--- src/rtl/uart_pkg.sv ---
// Shared definitions for the uart_echo block: FSM state encoding and the
// ASCII constants used by the optional lower-to-upper case mapping
// (enabled with the UART_ECHO_UPCASE_EN macro).
package uart_pkg;

  typedef enum logic [1:0] {
    S_IDLE = 2'd0,
    S_SEND = 2'd1,
    S_GAP  = 2'd2
  } state_e;

  localparam logic [7:0] ASCII_LC_A        = 8'h61;
  localparam logic [7:0] ASCII_LC_Z        = 8'h7A;
  localparam logic [7:0] ASCII_CASE_OFFSET = 8'h20;

  // Map 'a'..'z' onto 'A'..'Z'; every other byte passes through untouched.
  function automatic logic [7:0] upcase(input logic [7:0] b);
    logic [7:0] r;
    if ((b >= ASCII_LC_A) && (b <= ASCII_LC_Z)) begin
      r = b - ASCII_CASE_OFFSET;
    end else begin
      r = b;
    end
    return r;
  endfunction

endpackage

--- src/rtl/uart_echo_fifo.sv ---
// Byte FIFO for uart_echo. A push into a full FIFO is accepted only when a
// pop happens on the same edge; pops from an empty FIFO are ignored.
module uart_echo_fifo #(
  parameter int depth = 16
) (
  input  logic                         clk,
  input  logic                         rst_n,
  input  logic                         push,
  input  logic                         pop,
  input  logic [7:0]                   wdata,
  output logic [7:0]                   rdata,
  output logic [$clog2(depth+1)-1:0]   count,
  output logic                         full,
  output logic                         empty
);

  localparam int PW = (depth > 1) ? $clog2(depth) : 1;
  localparam int CW = $clog2(depth + 1);

  logic [7:0]    mem_q [depth];
  logic [PW-1:0] wptr_q, wptr_d;
  logic [PW-1:0] rptr_q, rptr_d;
  logic [CW-1:0] count_q, count_d;
  logic          push_ok;
  logic          pop_ok;

  assign full  = (count_q == CW'(depth));
  assign empty = (count_q == CW'(0));
  assign count = count_q;
  assign rdata = mem_q[rptr_q];

  // Qualify push/pop and compute next pointers and occupancy.
  always_comb begin
    pop_ok  = pop && !empty;
    push_ok = push && (!full || pop_ok);
    wptr_d  = wptr_q;
    rptr_d  = rptr_q;
    count_d = count_q;
    if (push_ok) begin
      wptr_d = (wptr_q == PW'(depth - 1)) ? PW'(0) : wptr_q + PW'(1);
    end else begin
      wptr_d = wptr_q;
    end
    if (pop_ok) begin
      rptr_d = (rptr_q == PW'(depth - 1)) ? PW'(0) : rptr_q + PW'(1);
    end else begin
      rptr_d = rptr_q;
    end
    case ({push_ok, pop_ok})
      2'b10:   count_d = count_q + CW'(1);
      2'b01:   count_d = count_q - CW'(1);
      default: count_d = count_q;
    endcase
  end

  // Pointer and occupancy registers; cleared asynchronously.
  always_ff @(posedge clk or negedge rst_n) begin
    if (!rst_n) begin
      wptr_q  <= PW'(0);
      rptr_q  <= PW'(0);
      count_q <= CW'(0);
    end else begin
      wptr_q  <= wptr_d;
      rptr_q  <= rptr_d;
      count_q <= count_d;
    end
  end

  // Storage array; contents are don't-care until written, so no reset.
  always_ff @(posedge clk) begin
    if (push_ok) begin
      mem_q[wptr_q] <= wdata;
    end
  end

endmodule

--- src/rtl/uart_echo.sv ---
// uart_echo: buffers bytes from uart_rx and replays them to uart_tx with a
// req/cts handshake, tracking occupancy, a sticky overflow flag and a running
// sum of transmitted bytes. Define UART_ECHO_UPCASE_EN to upcase a..z at push.
module uart_echo
  import uart_pkg::*;
#(
  parameter int depth = 16
) (
  input  logic                         clk,
  input  logic                         rst_n,
  input  logic [7:0]                   i_data,
  input  logic                         i_valid,
  input  logic                         i_cts,
  output logic [7:0]                   o_data,
  output logic                         o_req,
  output logic [$clog2(depth+1)-1:0]   o_count,
  output logic                         o_overflow,
  output logic [31:0]                  o_sum
);

  state_e      state_q, state_d;
  logic        req_q, req_d;
  logic [7:0]  data_q, data_d;
  logic [31:0] sum_q, sum_d;
  logic        overflow_q, overflow_d;

  logic        xfer;
  logic        fifo_push;
  logic        fifo_pop;
  logic [7:0]  fifo_wdata;
  logic [7:0]  fifo_head;
  logic        fifo_full;
  logic        fifo_empty;

  uart_echo_fifo #(
    .depth (depth)
  ) u_fifo (
    .clk   (clk),
    .rst_n (rst_n),
    .push  (fifo_push),
    .pop   (fifo_pop),
    .wdata (fifo_wdata),
    .rdata (fifo_head),
    .count (o_count),
    .full  (fifo_full),
    .empty (fifo_empty)
  );

  // Next-state, handshake and bookkeeping logic.
  always_comb begin
`ifdef UART_ECHO_UPCASE_EN
    fifo_wdata = upcase(i_data);
`else
    fifo_wdata = i_data;
`endif
    // req_q is only ever set in S_SEND with a non-empty FIFO, so cts is
    // effectively ignored while the FIFO is empty.
    xfer       = (state_q == S_SEND) && req_q && i_cts;
    fifo_push  = i_valid;
    fifo_pop   = xfer;
    overflow_d = overflow_q | (i_valid & fifo_full & ~xfer);
    if (xfer) begin
      sum_d = sum_q + {24'd0, data_q};
    end else begin
      sum_d = sum_q;
    end
    state_d = state_q;
    req_d   = req_q;
    data_d  = data_q;
    case (state_q)
      S_IDLE: begin
        if (!fifo_empty) begin
          state_d = S_SEND;
          req_d   = 1'b1;
          data_d  = fifo_head;
        end else begin
          req_d   = 1'b0;
        end
      end
      S_SEND: begin
        if (xfer) begin
          state_d = S_GAP;
          req_d   = 1'b0;
        end else begin
          req_d   = 1'b1;
        end
      end
      S_GAP: begin
        // One dead cycle so the same byte cannot be accepted twice.
        state_d = S_IDLE;
        req_d   = 1'b0;
      end
      default: begin
        state_d = S_IDLE;
        req_d   = 1'b0;
      end
    endcase
  end

  // FSM state and registered outputs; reset aborts any pending send.
  always_ff @(posedge clk or negedge rst_n) begin
    if (!rst_n) begin
      state_q    <= S_IDLE;
      req_q      <= 1'b0;
      data_q     <= 8'd0;
      sum_q      <= 32'd0;
      overflow_q <= 1'b0;
    end else begin
      state_q    <= state_d;
      req_q      <= req_d;
      data_q     <= data_d;
      sum_q      <= sum_d;
      overflow_q <= overflow_d;
    end
  end

  assign o_req      = req_q;
  assign o_data     = data_q;
  assign o_sum      = sum_q;
  assign o_overflow = overflow_q;

endmodule
--- config.mk ---
export PLATFORM = asap7
export DESIGN_NAME = uart_echo
export DESIGN_NICKNAME = d
export VERILOG_FILES = /design/src/rtl/uart_pkg.sv /design/src/rtl/uart_echo_fifo.sv /design/src/rtl/uart_echo.sv
export SDC_FILE = /design/constraint.sdc
export NUM_CORES = 1
export LEC_CHECK = 0
export BUFFER_PORTS_ARGS = -buffer_cell BUFx2_ASAP7_75t_R
export CAP_MARGIN = 30
export CORE_UTILIZATION = 54
export CORNER = BC
export CTS_CLUSTER_SIZE = 16
export DETAILED_ROUTE_END_ITERATION = 8
export PLACE_DENSITY = 0.74
export SYNTH_ARGS = -nofsm -noshare
export SYNTH_HDL_FRONTEND = slang
export SYNTH_HIERARCHICAL = 1
export SYNTH_MINIMUM_KEEP_SIZE = 0
export SYNTH_SLANG_ARGS = --single-unit
--- constraint.sdc ---
# times in ps, capacitances in fF
create_clock -name clk -period 1035 [get_ports clk]
set_input_delay 51.75 -clock clk [delete_from_list [all_inputs] [get_ports clk]]
set_output_delay 51.75 -clock clk [all_outputs]
set_load 5 [all_outputs]
Word level (Yosys, flattened, before mapping)
Memory sizes are Yosys's and may differ from the RTL's. A register that Yosys moved wholly into a read port is not among the register bits.
Cells that the tools add are included.
Operators by class
  add/sub/neg operators: 5
  equality and inequality tests: 8
  mux-type cells: 11
  bitwise logic cells: 5
  reduce and logical (&&, ||, !) cells: 13
Operators with widths (number)
  $add 32x8->32: 1
  $pmux 5 s2: 1
  $add 4x1->4 const B: 2
  $eq 4x4->1 const B: 2
  $mux 4: 2
  $add 5x1->5 const B: 1
  $eq 5x5->1 const B: 1
  $logic_not 5->1: 1
  $sub 5x1->5 const B: 1
  $eq 2x1->1 const B: 2
  $logic_and 1x1->1: 4
  $mux 1: 4
  $mux 2: 2
  $pmux 2 s2: 1
  $reduce_and 2->1: 2
  $logic_not 1->1: 3
  $and 1x1->1: 2
  $eq 2x2->1 const B: 1
  $logic_not 2->1: 1
  $ne 2x1->1 const B: 1
  $ne 2x2->1 const B: 1
  $not 1->1: 2
  $pmux 1 s2: 1
  $reduce_bool 2->1: 1
  2 further kinds: 2
Word-level totals
  bits in registers: 49
  bits in writable memories: 128
  input bits: 12
  output and inout port bits: 47
  logic and storage cells: 50
  memories kept: 1
Memories
  u_fifo.mem_q: depth 16, bits a word 8, read ports 1, clocked after memory_dff 1, wr ports 1, RTL line uart_echo_fifo.sv:20  | logic [7:0] mem_q [depth];

Logic depth before layout (Yosys ltp)
Gate-level depths: netlist of run 1.
  depth in word-level cells: 8
  depth in mapped cells: 15
  mapped depth without buffers: 14

By module
Netlist of run 1, hierarchy kept.
By module, submodules not included
  uart_echo_fifo: instances 1, cells an instance 759, area an instance 99.640 µm², sequential area each 42.253 µm²
  uart_echo: instances 1, cells an instance 250, area an instance 37.048 µm², sequential area each 16.680 µm²

Worst setup path after synthesis of run 1
No wires, ideal clock.
  path type: input port to flip-flop
  from: in i_cts
  to: reg u_fifo.count_q[3] (netlist: u_fifo/count[3])
  setup time: 14.7 ps
  data arrival time: 358.5 ps
  data required time: 1020.3 ps
  slack: 661.8 ps
  stages: 15
  buffers on the path: 1
  cells stage by stage: INVx1 > OR4x1 > BUFx4f > INVx1 > INVx1 > AO21x1 > OR2x2 > INVx1 > FAx1 > INVx1 > FAx1 > AND3x1 > AO21x1 > AO221x1 > XNOR2x2
Between the ends
  cells in the longest elaborated chain, start to end: 6
  elaborated cells between the ends (all ways): 8
  those cells by class: eq/ne (2); mux (1); reduce/logical (5)
RTL lines
  start, declared: RTL line uart_echo.sv:13  | input logic i_cts,
  $logic_and 1x1->1 (*): RTL line uart_echo.sv:58  | xfer = (state_q == S_SEND) && req_q && i_cts;
  net fifo_pop: RTL line uart_echo.sv:29  | logic fifo_pop;
  $logic_and 1x1->1 (*): RTL line uart_echo_fifo.sv:34  | pop_ok = pop && !empty;
  $logic_or 1x1->1: RTL line uart_echo_fifo.sv:35  | push_ok = push && (!full || pop_ok);
  $logic_and 1x1->1: RTL line uart_echo_fifo.sv:35
  $eq 2x1->1 / $eq 2x2->1 (equally long branches): RTL line uart_echo_fifo.sv:49  | case ({push_ok, pop_ok})
  $pmux 5 s2 / $reduce_bool 2->1 (equally long branches)
  end signal, assigned: RTL line uart_echo_fifo.sv:65  | count_q <= count_d;
  end, declared: RTL line uart_echo_fifo.sv:23  | logic [CW-1:0] count_q, count_d;
The timed path passes the listed nets; every way through them passes the cells marked *.
A chain may end at the register's enable or synchronous reset.

Worst setup path in the final report of run 1
  from: reg state_q[1]
  to: reg u_fifo.count_q[3] (netlist: u_fifo/count[3])
Between the ends
  cells in the longest elaborated chain, start to end: 8
  elaborated cells between the ends (all ways): 10
  those cells by class: eq/ne (3); mux (1); reduce/logical (6)
RTL lines
  start, declared: RTL line uart_echo.sv:21  | state_e state_q, state_d;
  start signal, assigned: RTL line uart_echo.sv:109  | state_q <= state_d;
  $eq 2x1->1 (*): RTL line uart_echo.sv:58
  $logic_and 1x1->1 (*) (2 in a row): RTL line uart_echo.sv:58
  net fifo_pop: RTL line uart_echo.sv:29
  $logic_and 1x1->1 (*): RTL line uart_echo_fifo.sv:34
  $logic_or 1x1->1: RTL line uart_echo_fifo.sv:35
  $logic_and 1x1->1: RTL line uart_echo_fifo.sv:35
  $eq 2x1->1 / $eq 2x2->1 (equally long branches): RTL line uart_echo_fifo.sv:49
  $pmux 5 s2 / $reduce_bool 2->1 (equally long branches)
Marks and branches as above.

==> results of run 1 <==
## registers in the layout, summed over array words and instances (netlist names)
register / count
u_fifo/count: 5
o_overflow: 1
o_req: 1
u_fifo/rptr_q: 4
u_fifo/wptr_q: 4
state_q: 2
u_fifo/mem_q: 128
o_sum: 32
o_data: 8
## cell usage in the layout (no fill, tap or decap), drive strengths merged
cell	synthesis	final
AND2	47	47
AND3	24	24
AND4	9	9
AND5	8	8
AO21	152	152
AO22	16	16
AO221	1	1
AOI21	3	3
AOI211	1	1
BUF	78	80
CKINVDC	0	3
DFFASRHQN	57	57
DFFHQN	128	128
FA	3	3
INV	97	107
MAJ	6	6
NAND2	68	68
NOR2	116	116
OA21	17	17
OA211	35	35
OA222	1	1
OA31	1	1
OA33	3	3
OAI21	19	19
OR2	10	10
OR3	27	27
OR4	24	24
OR5	9	9
TIEHI	2	57
XNOR2	44	44
XOR2	3	3
## critical path: cells and delay by family, from the launching register on
| kind | cells | cell delay (ps) |
|---|---|---|
| fa+ha+maj | 2 | 44 |
| xor+xnor | 1 | 21 |
| buf+inv | 5 | 135 |
| simple gates | 3 | 107 |
| compound gates | 3 | 65 |
| flops | 1 | 48 |
## final cells by class
class / instances / area, µm²
Clock inverter: 13 / 2.143
Clock buffer: 19 / 3.601
Inverter: 97 / 4.257
Tap cell: 116 / 3.383
Tie cell: 57 / 2.493
Timing Repair Buffer: 61 / 4.491
Sequential cell: 185 / 58.93
Fill cell: 1289 / 102.8
Multi-Input combinational cell: 647 / 66.51
## per-stage QoR
stage | cells | cell area (µm²)
after global routing | 1195 | 145.8
after CTS | 1195 | 145.8
after floorplan | 1064 | 139.1
after detailed placement | 1163 | 140.1
final | 1195 | 145.8
after global placement | 1163 | 140.1
## cells by family after synthesis
logic type	Yosys count	share of synthesized area
other	2	0.0006400
XOR/XNOR	47	0.05568
buffers and inverters	175	0.08160
adder cells (fa/ha/maj)	9	0.01024
AO/OA/AOI/OAI	249	0.1837
AND/OR/NAND/NOR	342	0.2370
flip-flops	185	0.4311
## power by group through the flow
stage          clock (mW)  sequential (mW)  combinational, mW
3_3_place_gp            0            0.633              0.740
2_1_floorplan           0            0.604              0.707
4_1_cts             0.228            0.626              0.747
3_5_place_dp            0            0.634              0.744
5_1_grt             0.236            0.635              0.778
6_report            0.226            0.626              0.745
## worst min-delay path by stage
stage               cells past startpoint                           end
floorplan                               1  u_fifo/mem_q[2][2]$_DFFE_PP_
global placement                        1  u_fifo/mem_q[6][7]$_DFFE_PP_
detailed placement                      1  u_fifo/mem_q[6][2]$_DFFE_PP_
CTS                                     2  u_fifo/mem_q[4][3]$_DFFE_PP_
global route                            2  u_fifo/mem_q[4][3]$_DFFE_PP_
finish                                  2  u_fifo/mem_q[4][3]$_DFFE_PP_
## layer usage
| metal | part of all wire | wire length, µm |
|---|---|---|
| M2 | 0.42 | 973 |
| M3 | 0.49 | 1141 |
| M4 | 0.075 | 174 |
| M5 | 0.016 | 37 |
| M6 | 0 | 0 |
| M7 | 0 | 0 |
==> impl_metrics.toml, run 1 <==
[clock_network]
clock-sinks = 185
cts_setup_buffers = 0
cts.clk_slew.worst_paths_ps = 17
clkLatencyLatePin_ps = 64
htreeDepth = 4
cts_root_buffer = "BUFx4"
cts_tree = "built"
cts_hold_buf = 0
numCtsBuffers = 17
cts_repair_resize_count = 0
cts_buffer_depth = 2

[finish]
antenna_cells = 0
num-nets-final = 1081
area_delta_synth_final_pct = 6.677
finish.utilization = 0.5865
drive_gt1_frac = 0.2641

[critical_path]
reg2reg_depth = 14
crit_type = "reg2reg"
crit_path_max_incr_delay_ps = 67
r2r_slack_ps = 595
required_ps = 1083
crit_chain = "INVx1 > OR4x1 > INVx1 > INVx1 > AO21x1 > OR2x2 > INVx1 > FAx1 > INVx1 > FAx1 > AND3x1 > AO21x1 > AO221x1 > XNOR2x2"
crit_path_start = "state_q[1]$_DFFE_PN0P_"
crit_path_end = "u_fifo/count[3]$_DFFE_PN0P_"
critPathLaunchType = "flop"
arrival_ps = 488
rr_endpoint = "u_fifo/count[3]$_DFFE_PN0P_"
end_kind = "flop"
worst-path-max-fanout = 20
timing.critical_path.mode_cell = "INVx1"
r2r_start = "state_q[1]$_DFFE_PN0P_"
slowest_stage = "INVx1"

[synth]
yosys.area.top_type = "DFFHQNx1"
yosysMostFrequentCell = "AO21x1"
netlist_area_um2 = 136.7
syn_avg_cell_area_um2 = 0.1355
yosysUniqueCellTypes = 41
synth_cells = 1009
synthArstFlopShare = 0.3081
ys_seq_area_frac = 0.4311
synth_common_cells = "140 x AO21x1, 128 x DFFHQNx1, 116 x NOR2x1"
yosys_most_used_dff = "DFFHQNx1"
yosys_register_bits = 185
synth.area.top_cells = "DFFHQNx1 27%, DFFASRHQNx1 16%, AO21x1 9.0%"
synth_top_cell_area_share = 0.2731
yosys_warnings = 33

[detailed_routing]
drtPass1Iterations = 4
wire_per_inst_um = 1.947
drtIter0Drc = 147
vias_per_cell = 7.208
vias = 8613
remaining_drc_errors = 0
drtAntennaViolNets = 0
drt-total-wl_um = 2327

[timing]
fin_ws_ps = 594.9
setup_viol_count_final = 0
fin_skew_ps = 4.804
max_clock_freq_ghz = 2.272
rsz0062_at_grt = "false"
fin_crit_ps = 440.1
hold_ws_ps = 18.71
min_period_over_period = 0.4252
finalMaxSlewViolations = 0
slew-limit-headroom = 0.3708
hold_viol_final = 0
fin_tns_setup_ps = 0
worstMarginPinSlew_ps = 201.4

[pwr]
p_int_mw = 1.004
clkPwrFrac = 0.142
swShare = 0.3712
p_comb_frac = 0.466
vdd_drop_max_v = 0.004409
p_switching_mw = 0.5927
power.total_mw = 1.597
power_density_mw_per_mm2 = 10950
p_seq_frac = 0.392
power_leakage_nw = 82.70

[run_status]
status = "completed"

[global_route]
m4_usage = 0.01814
grt_overflow = 0
grt_pass1_vias = 7731
grt_pass1_wl_um = 3726
grt_max_degree = 59
m2_usage = 0.2133
grt_usage = 0.08816
gr-max-usage-layer = "M2"
grt_util_m3 = 0.1792

[floorplan]
die_y_um = 17.91
row_count = 58
pin_count = 59
fp.dieW_um = 17.91
die-area_um2 = 320.7
coreArea_um2 = 248.6
initial_core_util = 0.5498

[placed_design]
dpl.hpwl_um = 1578
gp_routability_congestion = 0.5269
dp_slack_ps = 585.3
numPortBuffers = 58

[min_path]
hp-start = "i_data[3]"
hp-class = "in2reg"

[flow_run]
drv_cap = 0
Note: power is estimated with default switching activity, not from simulation.
==> run 2, diff against run 1 <==
clock period = 447 ps   (was 1035 ps; I/O delays follow)
==> run 2 against run 1 <==
Compared with the run above:
- the flow now finishes with violations (negative hold slack)
- die area did not move
- via count is 0.52% lower
- first-iteration DRC count shrank 14%
- hold slack got worse by 21 ps
- global-route usage increased by 0.059 points
- clock skew up 4.1 ps
- final cell count rose by 1.0%
==> impl_metrics.toml, run 2 (synthesis gave the netlist of run 1 again) <==
[placed_design]
dp_slack_ps = 126.6
dpl.hpwl_um = 1598
dp_cells = 1165
dpl-instance-area_um2 = 140.2
gp_routability_congestion = 0.5291
numPortBuffers = 58

[floorplan]
pin_count = 59
coreArea_um2 = 248.6
fp.dieW_um = 17.91
die_y_um = 17.91
row_count = 58
initial_core_util = 0.5498
die-area_um2 = 320.7

[clock_network]
cts.clk_slew.worst_paths_ps = 15
clock-sinks = 185
cts_root_buffer = "BUFx4"
cts_buffer_depth = 2
htreeDepth = 4
numCtsBuffers = 17
cts_tree = "built"
cts_setup_buffers = 0
clkLatencyLatePin_ps = 67

[critical_path]
cpLargestDelayFamily = "simple AND/OR/NAND/NOR gates"
r2r_start = "state_q[1]$_DFFE_PN0P_"
crit_chain = "INVx1 > OR4x1 > INVx1 > INVx1 > AO21x1 > OR2x2 > INVx1 > FAx1 > INVx1 > FAx1 > AND3x1 > AO21x1 > AO221x1 > XNOR2x2"
critPathLaunchType = "flop"
slowest_stage = "DFFASRHQNx1"
cp_num_buf_inv = 5
required_ps = 500
crit_path_start = "state_q[1]$_DFFE_PN0P_"
crit_path_max_incr_delay_ps = 48
arrival_ps = 375
crit_type = "reg2reg"
timing.critical_path.mode_cell = "INVx1"
worst-path-max-fanout = 4
end_kind = "flop"

[detailed_routing]
drtPass1Iterations = 3
drtIter0Drc = 127
remaining_drc_errors = 0
wire_per_inst_um = 1.936
drtAntennaViolNets = 0
vias_per_cell = 7.099
vias = 8568
drt-total-wl_um = 2337

[finish]
largest_reg_flops = 128
mostFrequentLayoutCells = "140 x AO21x1, 128 x DFFHQNx1, 116 x NOR2x1, 96 x INVx1, 68 x BUFx2"
drive_gt1_frac = 0.2722
area_delta_synth_final_pct = 7.925
fin_cells = 1207
final_common_cell = "AO21x1"
antenna_cells = 0
final_area_um2 = 147.5
num-nets-final = 1093
top_register = "u_fifo/mem_q"
finish.utilization = 0.5934
nFillCells = 1317

[global_route]
grt_overflow = 0
grt_pass1_vias = 7625
grt_usage = 0.08875
grt_pass1_wl_um = 3744
grt_max_degree = 59

[timing]
hold_viol_final = 5
finalMaxSlewViolations = 0
fin_tns_setup_ps = 0
fin_skew_ps = 8.882
max_clock_freq_ghz = 3.102
worstMarginPinSlew_ps = 210.2
fin_crit_ps = 322.4
slew-limit-headroom = 0.3431
setup_viol_count_final = 0
hold_ws_ps = -2.411
min_period_over_period = 0.7213
rsz0062_at_grt = "false"
fin_ws_ps = 124.6

[run_status]
status = "complete, but fails checks"
failed_checks = "negative hold slack"

[pwr]
p_seq_frac = 0.393
swShare = 0.3739
vdd_drop_max_v = 0.01040
clkPwrFrac = 0.143
p_switching_mw = 1.386
power_leakage_nw = 83.35
p_int_mw = 2.320
p_comb_frac = 0.464
power_density_mw_per_mm2 = 25120

[min_path]
hp-class = "in2async"

[flow_run]
drv_cap = 0
run 2: cell types whose count changed in the layout (fill, tap and decap cells not counted):
cell / previous run / this run
BUFx2: 58 / 68
CKINVDCx5p33: 0 / 3
BUFx3: 3 / 5
BUFx4f: 2 / 0
INVx6: 3 / 1
CKINVDCx8: 1 / 2
INVx4: 0 / 1
INVx5: 4 / 3
run 2: what timing repair did:
action	in CTS	in global routing
gates resized for setup	0	0
hold endpoints to repair	134	1
hold buffers	9	1
run 2: worst paths after layout:
| kind | cells after the start | slack [ps] | endpoint |
|---|---|---|---|
| worst max-delay path | 14 | 125 | u_fifo/count[3]$_DFFE_PN0P_ |
| worst min-delay path | 2 | -2 | u_fifo/count[0]$_DFFE_PN0P_ |
| worst max register to register | 14 | 125 | u_fifo/count[3]$_DFFE_PN0P_ |
| worst min register to register | 1 | 35 | u_fifo/mem_q[6][7]$_DFFE_PP_ |
| max in group asynchronous | 2 | 393 | o_data[3]$_DFFE_PN0P_ |
| min in group clk | 3 | 1 | u_fifo/mem_q[5][4]$_DFFE_PP_ |
run 2: layout make-up:
type	count	area (µm²)	share of cell area
Clock buffer	17	3.368	0.02283
Clock inverter	15	3.178	0.02155
Inverter	97	4.257	0.02886
Multi-Input combinational cell	647	66.51	0.4509
Sequential cell	185	58.93	0.3995
Tap cell	116	3.383	0.02293
Tie cell	57	2.493	0.01690
Timing Repair Buffer	73	5.395	0.03657
run 2: power by group through the flow:
stage	Clock (mW)	Combinational, mW	Sequential (mW)
after floorplan	0	1.64	1.40
after global placement	0	1.70	1.47
after detailed placement	0	1.72	1.48
after CTS	0.532	1.72	1.46
after global routing	0.552	1.80	1.48
final	0.530	1.72	1.46
run 2: metrics by stage:
step,power (mW),hold slack (ps)
floorplan,3.037,5.447
global placement,3.177,34.60
detailed placement,3.193,34.79
CTS,3.713,1.823
global route,3.826,0.06262
finish,3.706,-2.411
run 2: layer usage:
layer,vias to the layer above,global-route usage,wire length [µm]
M1,3418,-,-
M2,4700,0.2104,964
M3,411,0.1828,1157
M4,39,0.02228,181
M5,0,0.01674,34
M6,0,0,0
M7,-,0.0003527,0
